### config.mk
export PLATFORM = ihp-sg13g2
export DESIGN_NAME = result_writeback
export DESIGN_NICKNAME = d
export VERILOG_FILES = /design/src/rtl/cpu_pkg.sv /design/src/rtl/result_fifo.sv /design/src/rtl/result_writeback.sv
export SDC_FILE = /design/constraint.sdc
export NUM_CORES = 1
export LEC_CHECK = 0
export ABC_AREA = 0
export BUFFER_PORTS_ARGS = -buffer_cell sg13g2_buf_2
export CAP_MARGIN = 25
export CORE_UTILIZATION = 30
export CTS_CLUSTER_SIZE = 8
export DETAILED_ROUTE_END_ITERATION = 12
export PLACE_DENSITY = 0.46
export SLEW_MARGIN = 20
export SYNTH_ARGS = -nofsm -noshare
export SYNTH_HDL_FRONTEND = slang
export SYNTH_HIERARCHICAL = 1
export SYNTH_SLANG_ARGS = --single-unit
export TNS_END_PERCENT = 20
### constraint.sdc
create_clock -name clk -period 1.3 [get_ports clk]
set_input_delay 0 -clock clk [delete_from_list [all_inputs] [get_ports clk]]
set_output_delay 0 -clock clk [all_outputs]
set_load 0.005 [all_outputs]
### src/rtl/cpu_pkg.sv
// Shared datapath definitions for the 6-bit CPU: widths and the write-back entry layout.
package cpu_pkg;

  localparam int DATA_W    = 6;
  localparam int OP_W      = 2;
  localparam int NREGS_DEF = 4;
  localparam int REG_IDX_W = $clog2(NREGS_DEF);

  typedef struct packed {
    logic [DATA_W-1:0]    data;
    logic                 zf;
    logic [REG_IDX_W-1:0] rd;
  } wb_entry_t;

  localparam int WB_ENTRY_W = $bits(wb_entry_t);

endpackage

### src/rtl/result_fifo.sv
// In-order result buffer; pointers carry one extra wrap bit so full and empty
// are told apart by comparing the MSB.
module result_fifo #(
  parameter int DEPTH = 4,
  parameter int WIDTH = 9
) (
  input  logic             clk,
  input  logic             rst,
  input  logic             i_push,
  input  logic             i_pop,
  input  logic             i_clear,
  input  logic [WIDTH-1:0] i_data,
  output logic             o_full,
  output logic             o_empty,
  output logic [WIDTH-1:0] o_head
);

  localparam int AW = $clog2(DEPTH);

  logic [WIDTH-1:0] r_mem [DEPTH];
  logic [AW:0]      r_wrPtr;
  logic [AW:0]      r_rdPtr;
  logic             w_full;
  logic             w_empty;
  logic             w_doPush;
  logic             w_doPop;

  assign w_full   = (r_wrPtr[AW] != r_rdPtr[AW]) && (r_wrPtr[AW-1:0] == r_rdPtr[AW-1:0]);
  assign w_empty  = (r_wrPtr == r_rdPtr);
  // clear wins over both ends, so a flush cycle never leaves a half-applied push or pop
  assign w_doPush = i_push & ~w_full  & ~i_clear;
  assign w_doPop  = i_pop  & ~w_empty & ~i_clear;

  always_ff @(posedge clk or posedge rst) begin
    if (rst) begin
      r_wrPtr <= '0;
      r_rdPtr <= '0;
    end else if (i_clear) begin
      r_wrPtr <= '0;
      r_rdPtr <= '0;
    end else begin
      if (w_doPush) r_wrPtr <= r_wrPtr + 1'b1;
      if (w_doPop)  r_rdPtr <= r_rdPtr + 1'b1;
    end
  end

  // storage needs no reset: a slot is only read after it has been written
  always_ff @(posedge clk) begin
    if (w_doPush) r_mem[r_wrPtr[AW-1:0]] <= i_data;
  end

  assign o_full  = w_full;
  assign o_empty = w_empty;
  assign o_head  = r_mem[r_rdPtr[AW-1:0]];

endmodule

### src/rtl/result_writeback.sv
// Write-back sink: buffers ALU results and commits them in order into the
// register file, one per cycle, with two combinational read ports.
module result_writeback
  import cpu_pkg::*;
#(
  parameter int DEPTH = 4,
  parameter int NREGS = NREGS_DEF
) (
  input  logic                     clk,
  input  logic                     reset,
  input  logic                     in_valid,
  output logic                     in_ready,
  input  logic [DATA_W-1:0]        in_result,
  input  logic                     in_zf,
  input  logic [$clog2(NREGS)-1:0] in_rd,
  input  logic                     wb_hold,
  input  logic                     clear,
  input  logic [$clog2(NREGS)-1:0] rs_a_addr,
  input  logic [$clog2(NREGS)-1:0] rs_b_addr,
  output logic [DATA_W-1:0]        rs_a_data,
  output logic [DATA_W-1:0]        rs_b_data,
  output logic                     pending,
  output logic                     zero_flag,
  output logic [7:0]               commit_count
);

  logic [DATA_W-1:0] r_regs [NREGS];
  logic              r_zeroFlag;
  logic [7:0]        r_commitCount;

  wb_entry_t w_pushEntry;
  wb_entry_t w_head;
  logic      w_full;
  logic      w_empty;
  logic      w_push;
  logic      w_commit;

  always_comb begin
    w_pushEntry      = '0;
    w_pushEntry.data = in_result;
    w_pushEntry.zf   = in_zf;
    w_pushEntry.rd   = REG_IDX_W'(in_rd);
  end

  // no pass-through: a full buffer refuses a push even in a cycle it pops
  assign w_push   = in_valid & ~w_full;
  assign w_commit = ~w_empty & ~wb_hold & ~clear;

  result_fifo #(
    .DEPTH (DEPTH),
    .WIDTH (WB_ENTRY_W)
  ) u_fifo (
    .clk     (clk),
    .rst     (reset),
    .i_push  (w_push),
    .i_pop   (w_commit),
    .i_clear (clear),
    .i_data  (w_pushEntry),
    .o_full  (w_full),
    .o_empty (w_empty),
    .o_head  (w_head)
  );

  always_ff @(posedge clk or posedge reset) begin
    if (reset) begin
      for (int i = 0; i < NREGS; i++) r_regs[i] <= '0;
      r_zeroFlag    <= 1'b0;
      r_commitCount <= '0;
    end else if (w_commit) begin
      r_regs[w_head.rd] <= w_head.data;
      r_zeroFlag        <= w_head.zf;
      r_commitCount     <= r_commitCount + 8'd1;
    end
  end

  // reads see committed state only; callers consult pending for in-flight writes
  assign rs_a_data    = r_regs[rs_a_addr];
  assign rs_b_data    = r_regs[rs_b_addr];
  assign in_ready     = ~w_full;
  assign pending      = ~w_empty;
  assign zero_flag    = r_zeroFlag;
  assign commit_count = r_commitCount;

endmodule
==> results of run 1 <==
[cell families (layout without fill, tap and decap cells)]
group                  count (synthesis)  after routing  share of synthesized area [%]
flip-flops                            75             75                           54.8
multiplexers                          82             82                           28.4
buffers and inverters                 27            122                           5.73
AO/OA/AOI/OAI                         13             13                           1.76
AND/OR/NAND/NOR                       38             38                           6.41
XOR/XNOR                              13             13                           2.81
other                                  1             36                          0.108
[final cells by class]
cell class	count	area (um^2)	share of cell area (%)
clock buffer	17	749	8.92
sequential	75	3680	43.8
clock inverter	5	27.2	0.324
inverter	8	43.5	0.518
multi-input combinational	146	2660	31.7
tie	36	261	3.11
timing repair buffer	92	973	11.6
[critical path: stages (launching register included)]
cell      delay (ps)
dfrbpq_2         200
xnor2_1          110
and3_1           120
nor2b_2          100
nand2b_2          90
nor4_2           200
buf_8            150
mux2_1           160
[how the worst max path moves through the flow]
stage	slack, ps	end	start	depth (start not counted)
floorplan	2	u_fifo/r_rdPtr[2]	u_fifo/r_wrPtr[0]	8
global placement	20	r_regs[12]	u_fifo/r_rdPtr[0]	6
detailed placement	-9	r_regs[14]	u_fifo/r_rdPtr[0]	6
CTS	2	u_fifo/r_mem[0][1]	u_fifo/r_rdPtr[0]	7
global route	-40	u_fifo/r_mem[2][1]	u_fifo/r_wrPtr[2]	7
finish	60	u_fifo/r_mem[2][1]	u_fifo/r_rdPtr[0]	7
[metrics by stage]
step	hold slack, ps	utilization (%)
3_3_place_gp	175	33.6
4_1_cts	52.9	37.9
2_1_floorplan	52.7	-
5_1_grt	63.1	38.2
3_5_place_dp	171	33.6
6_report	51.0	38.2
[repair_timing]
action,CTS,global route
endpoints found under the setup margin,7,44
cloned,0,0
resized for setup,1,10
hold buffers,10,0
setup buffers,0,4
endpoints found under the hold margin,38,0
pin swaps,0,8
[sequential cells by signal (all words and copies together), names as in the netlist]
register        flops
commit_count        8
r_regs             24
u_fifo/r_mem       36
u_fifo/r_rdPtr      3
u_fifo/r_wrPtr      3
zero_flag           1
[layer usage]
metal | up-vias | share of wire, % | routed length (um) | GRT usage (%)
Metal5 | - | 0 | 0 | 0
Metal4 | 0 | 0.0091 | 1 | 0
Metal3 | 2 | 48 | 5240 | 8.02
Metal2 | 980 | 52 | 5740 | 10.9
Metal1 | 1220 | - | - | -
[cell usage after synthesis (4+ instances only)]
| library cell | number | share of area [%] |
|---|---|---|
| a21oi_1 | 8 | 1.1 |
| buf_4 | 4 | 0.87 |
| buf_8 | 8 | 2.8 |
| dfrbpq_1 | 75 | 55 |
| inv_1 | 8 | 0.65 |
| mux2_1 | 61 | 16 |
| mux4_1 | 21 | 12 |
| nand2_1 | 5 | 0.54 |
| nand3_1 | 4 | 0.54 |
| nand4_1 | 4 | 0.65 |
| o21ai_1 | 5 | 0.68 |
| or3_1 | 6 | 1.1 |
| xnor2_1 | 9 | 1.9 |
| xor2_1 | 4 | 0.87 |
[power breakdown]
group | internal, uW | switching, uW
combinational | 727 | 346
clock | 1850 | 764
sequential | 4060 | 296
==> impl_metrics.yaml, run 1 <==
outcome:
  status: "complete, but fails checks"
  violations: "max-fanout violations"
drt:
  antenna_left: 0
  drt_wl_total_um: 11000
  vias: 2202
  initialDrtViolationCount: 69
  dr.pass1.iters: 4
  drc: 0
  vias_per_cell: 5.81
  wl_per_cell_um: 29.0
synth:
  yosysSeqAreaShare_pct: 54.8
  synthCells: 249
  syn-cell-area_mm2: 0.00671
  ys.flop_type: "dfrbpq_1"
  avgSynthCellArea_um2: 26.9
  synth-seq-cells: 75
  yosysWarnings: 4
  synth.distinct_cells: 29
cts:
  cts_buffers: 17
  cts_tree: "done"
  clkLatencyLatePin_ps: 300
  max-clock-path-buffers: 2
  clkTransAtPathRegs_ps: 30
  cts.sinks: 75
  h-tree-depth: 4
  root_buffer: "buf_8"
finish:
  final_common_cell: "dfrbpq_1"
  layout_common_cells: "70 x dfrbpq_1, 61 x mux2_1, 47 x buf_2"
  antenna_cells: 0
  fillCellCount: 1340
  final_area_mm2: 0.00840
  area_growth_pct: 25.2
  final_cells: 379
  layout-drive-gt1-share_pct: 22.7
  final_nets: 394
global_routing:
  grt_use_total_pct: 4.65
  antenna_found_initial: 0
  grt_overflow_total: 0
  grt_max_degree: 17
  grt_pass1_vias: 2555
  grt_pass1_wl_um: 17400
floorplan:
  rows: 39
  die_w_um: 185
  ioPinCount: 41
  die_h_um: 185
  core_mm2: 0.0220
  tap_cells: 0
  die-area_mm2: 0.0341
  start_util_pct: 30.5
placed_design:
  port_buffers: 40
  place_ws_ps: -9.42
  dp_hpwl_um: 8230
  gp_congestion: 0.453
  place_area_mm2: 0.00739
  placed_cells: 343
sta:
  finalSetupViolCount: 0
  drv_slew: 0
  tightest_slew_ps: 229
  rsz0062_at_grt: "true"
  setup_tns_ps: 0
  drv_fanout: 1
  post-route-min-period_ps: 1240
  skew_ps: 16.6
  setup_ws_ps: 61.8
  finalHoldViolCount: 0
  timing.final.crit_share_pct: 95.2
  maxSlewHeadroom_pct: 90.9
  fmax_mhz: 808
power:
  pwr_density_cell_mw_per_mm2: 957
  finalPower_uw: 8040
  leakage_uw: 0.912
  ir_drop_mv: 10.7
worst_setup_path:
  cp_max_fo: 8
  reg2reg_depth: 7
  r2r-start: "u_fifo/r_rdPtr[0]"
  r2r-end: "u_fifo/r_mem[2][1]"
  start_kind: "register"
  path_class: "reg2reg"
  rrSetupSlack_ps: 60
  worstSetupEndpointType: "register"
  crit_arrival_ps: 1400
  cp.required_ps: 1470
run:
  maxCapViolations: 0
hold_path:
  hold_path.class: "in2async"
No activity file was read; power rests on OpenSTA's default activity.
==> run 2: changes to the inputs <==
--- a/config.mk
+++ b/config.mk
@@ -8,6 +8,7 @@
 export ABC_AREA = 0
 export BUFFER_PORTS_ARGS = -buffer_cell sg13g2_buf_2
 export CAP_MARGIN = 25
+export CORE_ASPECT_RATIO = 1.75
 export CORE_UTILIZATION = 30
 export CTS_CLUSTER_SIZE = 8
 export DETAILED_ROUTE_END_ITERATION = 12
==> impl_metrics.yaml, run 2 (synthesized netlist as in run 1, its figures left out) <==
sta:
  holdWs_ps: 23.7
  setup_ws_ps: 11.5
  drv_fanout: 1
  maxSlewHeadroom_pct: 91.0
  setup_tns_ps: 0
  tightest_slew_ps: 226
  timing.final.crit_share_pct: 99.1
  skew_ps: 5.70
  fmax_mhz: 776
  finalHoldViolCount: 0
  finalSetupViolCount: 0
  post-route-min-period_ps: 1290
  rsz0062_at_grt: "true"
  drv_slew: 0
cts:
  root_buffer: "buf_8"
  h-tree-depth: 4
  cts_tree: "done"
  max-clock-path-buffers: 2
  clkLatencyLatePin_ps: 290
  cts_buffers: 17
  cts.sinks: 75
  clkTransAtPathRegs_ps: 30
drt:
  vias_per_cell: 5.89
  initialDrtViolationCount: 113
  drc: 0
  drt_wl_total_um: 11600
  dr.pass1.iters: 3
  antenna_left: 0
  vias: 2273
  wl_per_cell_um: 30.0
power:
  clkPwrFrac_pct: 32.4
  leakage_uw: 0.885
  sw_frac_of_total_pct: 18.0
  pwr_density_cell_mw_per_mm2: 958
  combPwrFrac_pct: 13.6
  finalPower_uw: 8090
  power_switching_uw: 1450
  ir_drop_mv: 7.64
  intPower_uw: 6640
  p_seq_share_pct: 54.0
floorplan:
  start_util_pct: 31.0
  die_h_um: 233
  rows: 51
  ioPinCount: 41
  die_w_um: 148
  die-area_mm2: 0.0345
  core_mm2: 0.0217
  tap_cells: 0
worst_setup_path:
  reg2reg_depth: 7
  r2r-start: "u_fifo/r_wrPtr[2]"
  crit_arrival_ps: 1460
  start_kind: "register"
  worstSetupEndpointType: "register"
  cp.required_ps: 1470
  rrSetupSlack_ps: 10
  r2r-end: "u_fifo/r_mem[2][1]"
  cp_max_fo: 8
  path_class: "reg2reg"
finish:
  multi_input_area_mm2: 0.00266
  final_common_cell: "dfrbpq_1"
  fillCellCount: 1319
  area_growth_pct: 25.9
  final_nets: 401
  largest_reg_flops: 36
  layout-drive-gt1-share_pct: 22.5
  final_area_mm2: 0.00845
  layout_common_cells: "71 x dfrbpq_1, 61 x mux2_1, 51 x buf_2"
  register_area_mm2: 0.00368
  antenna_cells: 0
global_routing:
  grt_pass1_wl_um: 18200
  grt_overflow_total: 0
  grt_max_degree: 17
  grt_pass1_vias: 2519
  grt_use_total_pct: 4.93
  antenna_found_initial: 0
placed_design:
  place_area_mm2: 0.00742
  gp_congestion: 0.464
  port_buffers: 40
  dp_hpwl_um: 8760
  place_ws_ps: -14.6
hold_path:
  hold_end: "commit_count[0]"
  hold_path.class: "in2reg"
  holdPathStages: 4
  hold_start: "wb_hold"
outcome:
  status: "complete, but fails checks"
  violations: "max-fanout violations"
run:
  maxCapViolations: 0
## run 2: cell count changes in the layout (fill, tap and decap cells not counted)
cell           previous run  this run
nor3_1                    2         3
and2_2                    0         1
dlygate4sd3_1            10        11
nor3_2                    2         1
dfrbpq_2                  5         4
dfrbpq_1                 70        71
buf_1                    26        30
buf_2                    47        51
buf_4                     2         0
and2_1                    3         2
## run 2: cell type report
class / instances / share of cell area, %
clock buffer: 17 / 8.87
sequential: 75 / 43.6
tie: 36 / 3.09
clock inverter: 5 / 0.322
timing repair buffer: 99 / 12.1
inverter: 8 / 0.516
multi-input combinational: 146 / 31.5
## run 2: worst max-delay path by stage
stage	startpoint	endpoint	slack, ps	cells past startpoint
detailed placement	u_fifo/r_rdPtr[1]	r_regs[22]	-10	5
global route	u_fifo/r_wrPtr[1]	u_fifo/r_mem[2][6]	-70	7
finish	u_fifo/r_wrPtr[2]	u_fifo/r_mem[2][1]	10	7
floorplan	u_fifo/r_wrPtr[0]	u_fifo/r_rdPtr[2]	2	8
CTS	u_fifo/r_rdPtr[2]	u_fifo/r_mem[2][7]	-5	7
global placement	u_fifo/r_wrPtr[1]	u_fifo/r_mem[1][8]	-30	7
## run 2: layer usage
layer   wire, um  share of wire, %  up-vias  track usage (%)
Metal1         -                 -     1234                -
Metal2      6510                56     1035             12.8
Metal3      5040                44        4             7.46
Metal4        25              0.22        0                0
Metal5         0                 0        -                0
## run 2: repair_timing
action / CTS / global route
setup buffers: 3 / 4
hold buffers: 10 / 1
endpoints found under the setup margin: 30 / 47
gates resized for setup: 6 / 3
gates cloned: 0 / 0
hold endpoints to repair: 41 / 4
pin swaps: 2 / 8
## run 2: power groups by stage
stage	logic (uW)	clock network (uW)	registers, uW
2_1_floorplan	735	0	4290
3_3_place_gp	1080	0	4400
3_5_place_dp	1090	0	4410
4_1_cts	1120	2680	4380
5_1_grt	1210	2770	4440
6_report	1100	2630	4370
## run 2: metrics by stage
stage | instances | utilization (%)
floorplan | 284 | -
global placement | 346 | 34.2
detailed placement | 346 | 34.2
CTS | 381 | 38.7
global route | 386 | 39.0
finish | 386 | 39.0
## run 2: critical path, stage by stage, from the launching register on
cell	delay (ps)
dfrbpq_1	180
xor2_1	130
and3_1	140
nor2b_2	90
nand2b_2	90
nor4_2	230
buf_8	150
mux2_1	160
==> run 3: changes to the inputs <==
--- a/config.mk
+++ b/config.mk
@@ -9,10 +9,10 @@
 export BUFFER_PORTS_ARGS = -buffer_cell sg13g2_buf_2
 export CAP_MARGIN = 25
 export CORE_ASPECT_RATIO = 1.75
-export CORE_UTILIZATION = 30
+export CORE_UTILIZATION = 41
 export CTS_CLUSTER_SIZE = 8
 export DETAILED_ROUTE_END_ITERATION = 12
-export PLACE_DENSITY = 0.46
+export PLACE_DENSITY = 0.6
 export SLEW_MARGIN = 20
 export SYNTH_ARGS = -nofsm -noshare
 export SYNTH_HDL_FRONTEND = slang
==> impl_metrics.yaml, run 3 (synthesized netlist as in run 1, its figures left out) <==
sta:
  timing.final.crit_share_pct: 97.4
  post-route-min-period_ps: 1270
  tightest_slew_ps: 215
  finalSetupViolCount: 0
  rsz0062_at_grt: "true"
  skew_ps: 6.95
  maxSlewHeadroom_pct: 91.4
  setup_ws_ps: 34.0
  drv_slew: 0
  fmax_mhz: 790
  drv_fanout: 1
  finalHoldViolCount: 0
drt:
  wl_per_cell_um: 27.4
  drt_wl_total_um: 10200
  antenna_left: 0
  initialDrtViolationCount: 105
  vias: 2121
  drc: 0
  vias_per_cell: 5.70
  dr.pass1.iters: 4
worst_setup_path:
  worstSetupEndpointType: "register"
  r2r-end: "u_fifo/r_mem[2][1]"
  cp_max_fo: 8
  critPathMaxStageDelay_ps: 220
  crit_arrival_ps: 1440
  r2r-start: "u_fifo/r_wrPtr[0]"
  start_kind: "register"
  cp.required_ps: 1470
  endpoint: "u_fifo/r_mem[2][1]"
  crit_slowest_cell: "nor4_2"
  reg2reg_depth: 7
  rrSetupSlack_ps: 30
  crit_chain: "xnor2_1 -> and3_2 -> nor2b_2 -> nand2b_2 -> nor4_2 -> buf_8 -> mux2_1"
  path_class: "reg2reg"
  crit_path_start: "u_fifo/r_wrPtr[0]"
finish:
  final_nets: 387
  layout_common_cells: "73 x dfrbpq_1, 61 x mux2_1, 45 x buf_2"
  largest_reg_flops: 36
  final_area_mm2: 0.00833
  fillCellCount: 835
  layout-drive-gt1-share_pct: 22.0
  final_cells: 372
  area_growth_pct: 24.1
  antenna_cells: 0
  final_common_cell: "dfrbpq_1"
cts:
  root_buffer: "buf_8"
  cts_buffers: 17
  clkTransAtPathRegs_ps: 30
  clkLatencyLatePin_ps: 290
  cts.sinks: 75
  max-clock-path-buffers: 2
  h-tree-depth: 4
  cts_tree: "done"
outcome:
  violations: "max-fanout violations"
  status: "complete, but fails checks"
placed_design:
  place_ws_ps: -2.32
  dp_hpwl_um: 7730
  placed_cells: 338
  port_buffers: 40
  gp_congestion: 0.463
  place_area_mm2: 0.00734
global_routing:
  grt_pass1_wl_um: 16300
  grt_pass1_vias: 2382
  grt_use_total_pct: 5.63
  grt_overflow_total: 0
  antenna_found_initial: 0
  grt_max_degree: 17
floorplan:
  start_util_pct: 42.0
  die-area_mm2: 0.0269
  rows: 44
  die_h_um: 204
  die_w_um: 132
  tap_cells: 0
  core_mm2: 0.0160
  ioPinCount: 41
hold_path:
  hold_path.class: "in2async"
power:
  finalPower_uw: 8000
  pwr_density_cell_mw_per_mm2: 961
  leakage_uw: 0.543
  ir_drop_mv: 12.3
run:
  maxCapViolations: 0
## run 3: changes by cell type in the layout (fill, tap and decap cells not counted), sizes merged
cell         before  now
buf             105   92
dlygate4sd3      11   10
## run 3: repair_timing
item / 4_1_cts / 5_1_grt
pin swaps: 1 / 5
gates resized for setup: 2 / 10
endpoints found under the hold margin: 37 / 0
setup endpoints to repair: 7 / 64
setup buffers: 0 / 2
hold buffers: 10 / 0
## run 3: power breakdown
part           internal (uW)  switching, uW
registers               4060            293
clock network           1850            735
logic                    722            340
total                   6630           1370
## run 3: metrics by stage
step	TNS [ps]	util (%)	hold WS, ps
5_1_grt	-1300	52.1	62.1
2_1_floorplan	0	-	52.7
6_report	0	52.1	60.1
4_1_cts	0	51.9	44.6
3_5_place_dp	-2.32	46.0	180
3_3_place_gp	0	46.0	177
## run 3: cell type report
class	count	area (um^2)	area share, %
clock buffer	17	749	9.00
clock inverter	5	27.2	0.327
inverter	8	43.5	0.523
multi-input combinational	146	2660	31.9
sequential	75	3680	44.2
tie	36	261	3.14
timing repair buffer	85	909	10.9
## run 3: per-layer routing
layer   share of wire, %  track usage [%]  wire [um]
Metal5                 0                0          0
Metal4              0.17                0         17
Metal3                40             8.06       4030
Metal2                60             15.4       6140
## run 3: worst min path at each step
stage,start,to,slack [ps],cells after the start
floorplan,clear,u_fifo/r_rdPtr[0],50,1
global placement,clear,u_fifo/r_wrPtr[1],180,2
finish,reset,u_fifo/r_wrPtr[2],60,2
detailed placement,clear,u_fifo/r_wrPtr[1],180,2
CTS,wb_hold,zero_flag,40,4
global route,reset,u_fifo/r_wrPtr[2],60,2
## run 3: worst max-delay path, delay by kind of cell (launching register included)
family	cells	cell delay (ps)
xor gates and xnor gates	1	120
DFF	1	200
buffers and inverters	1	150
and+or+nand+nor	4	510
muxes	1	160
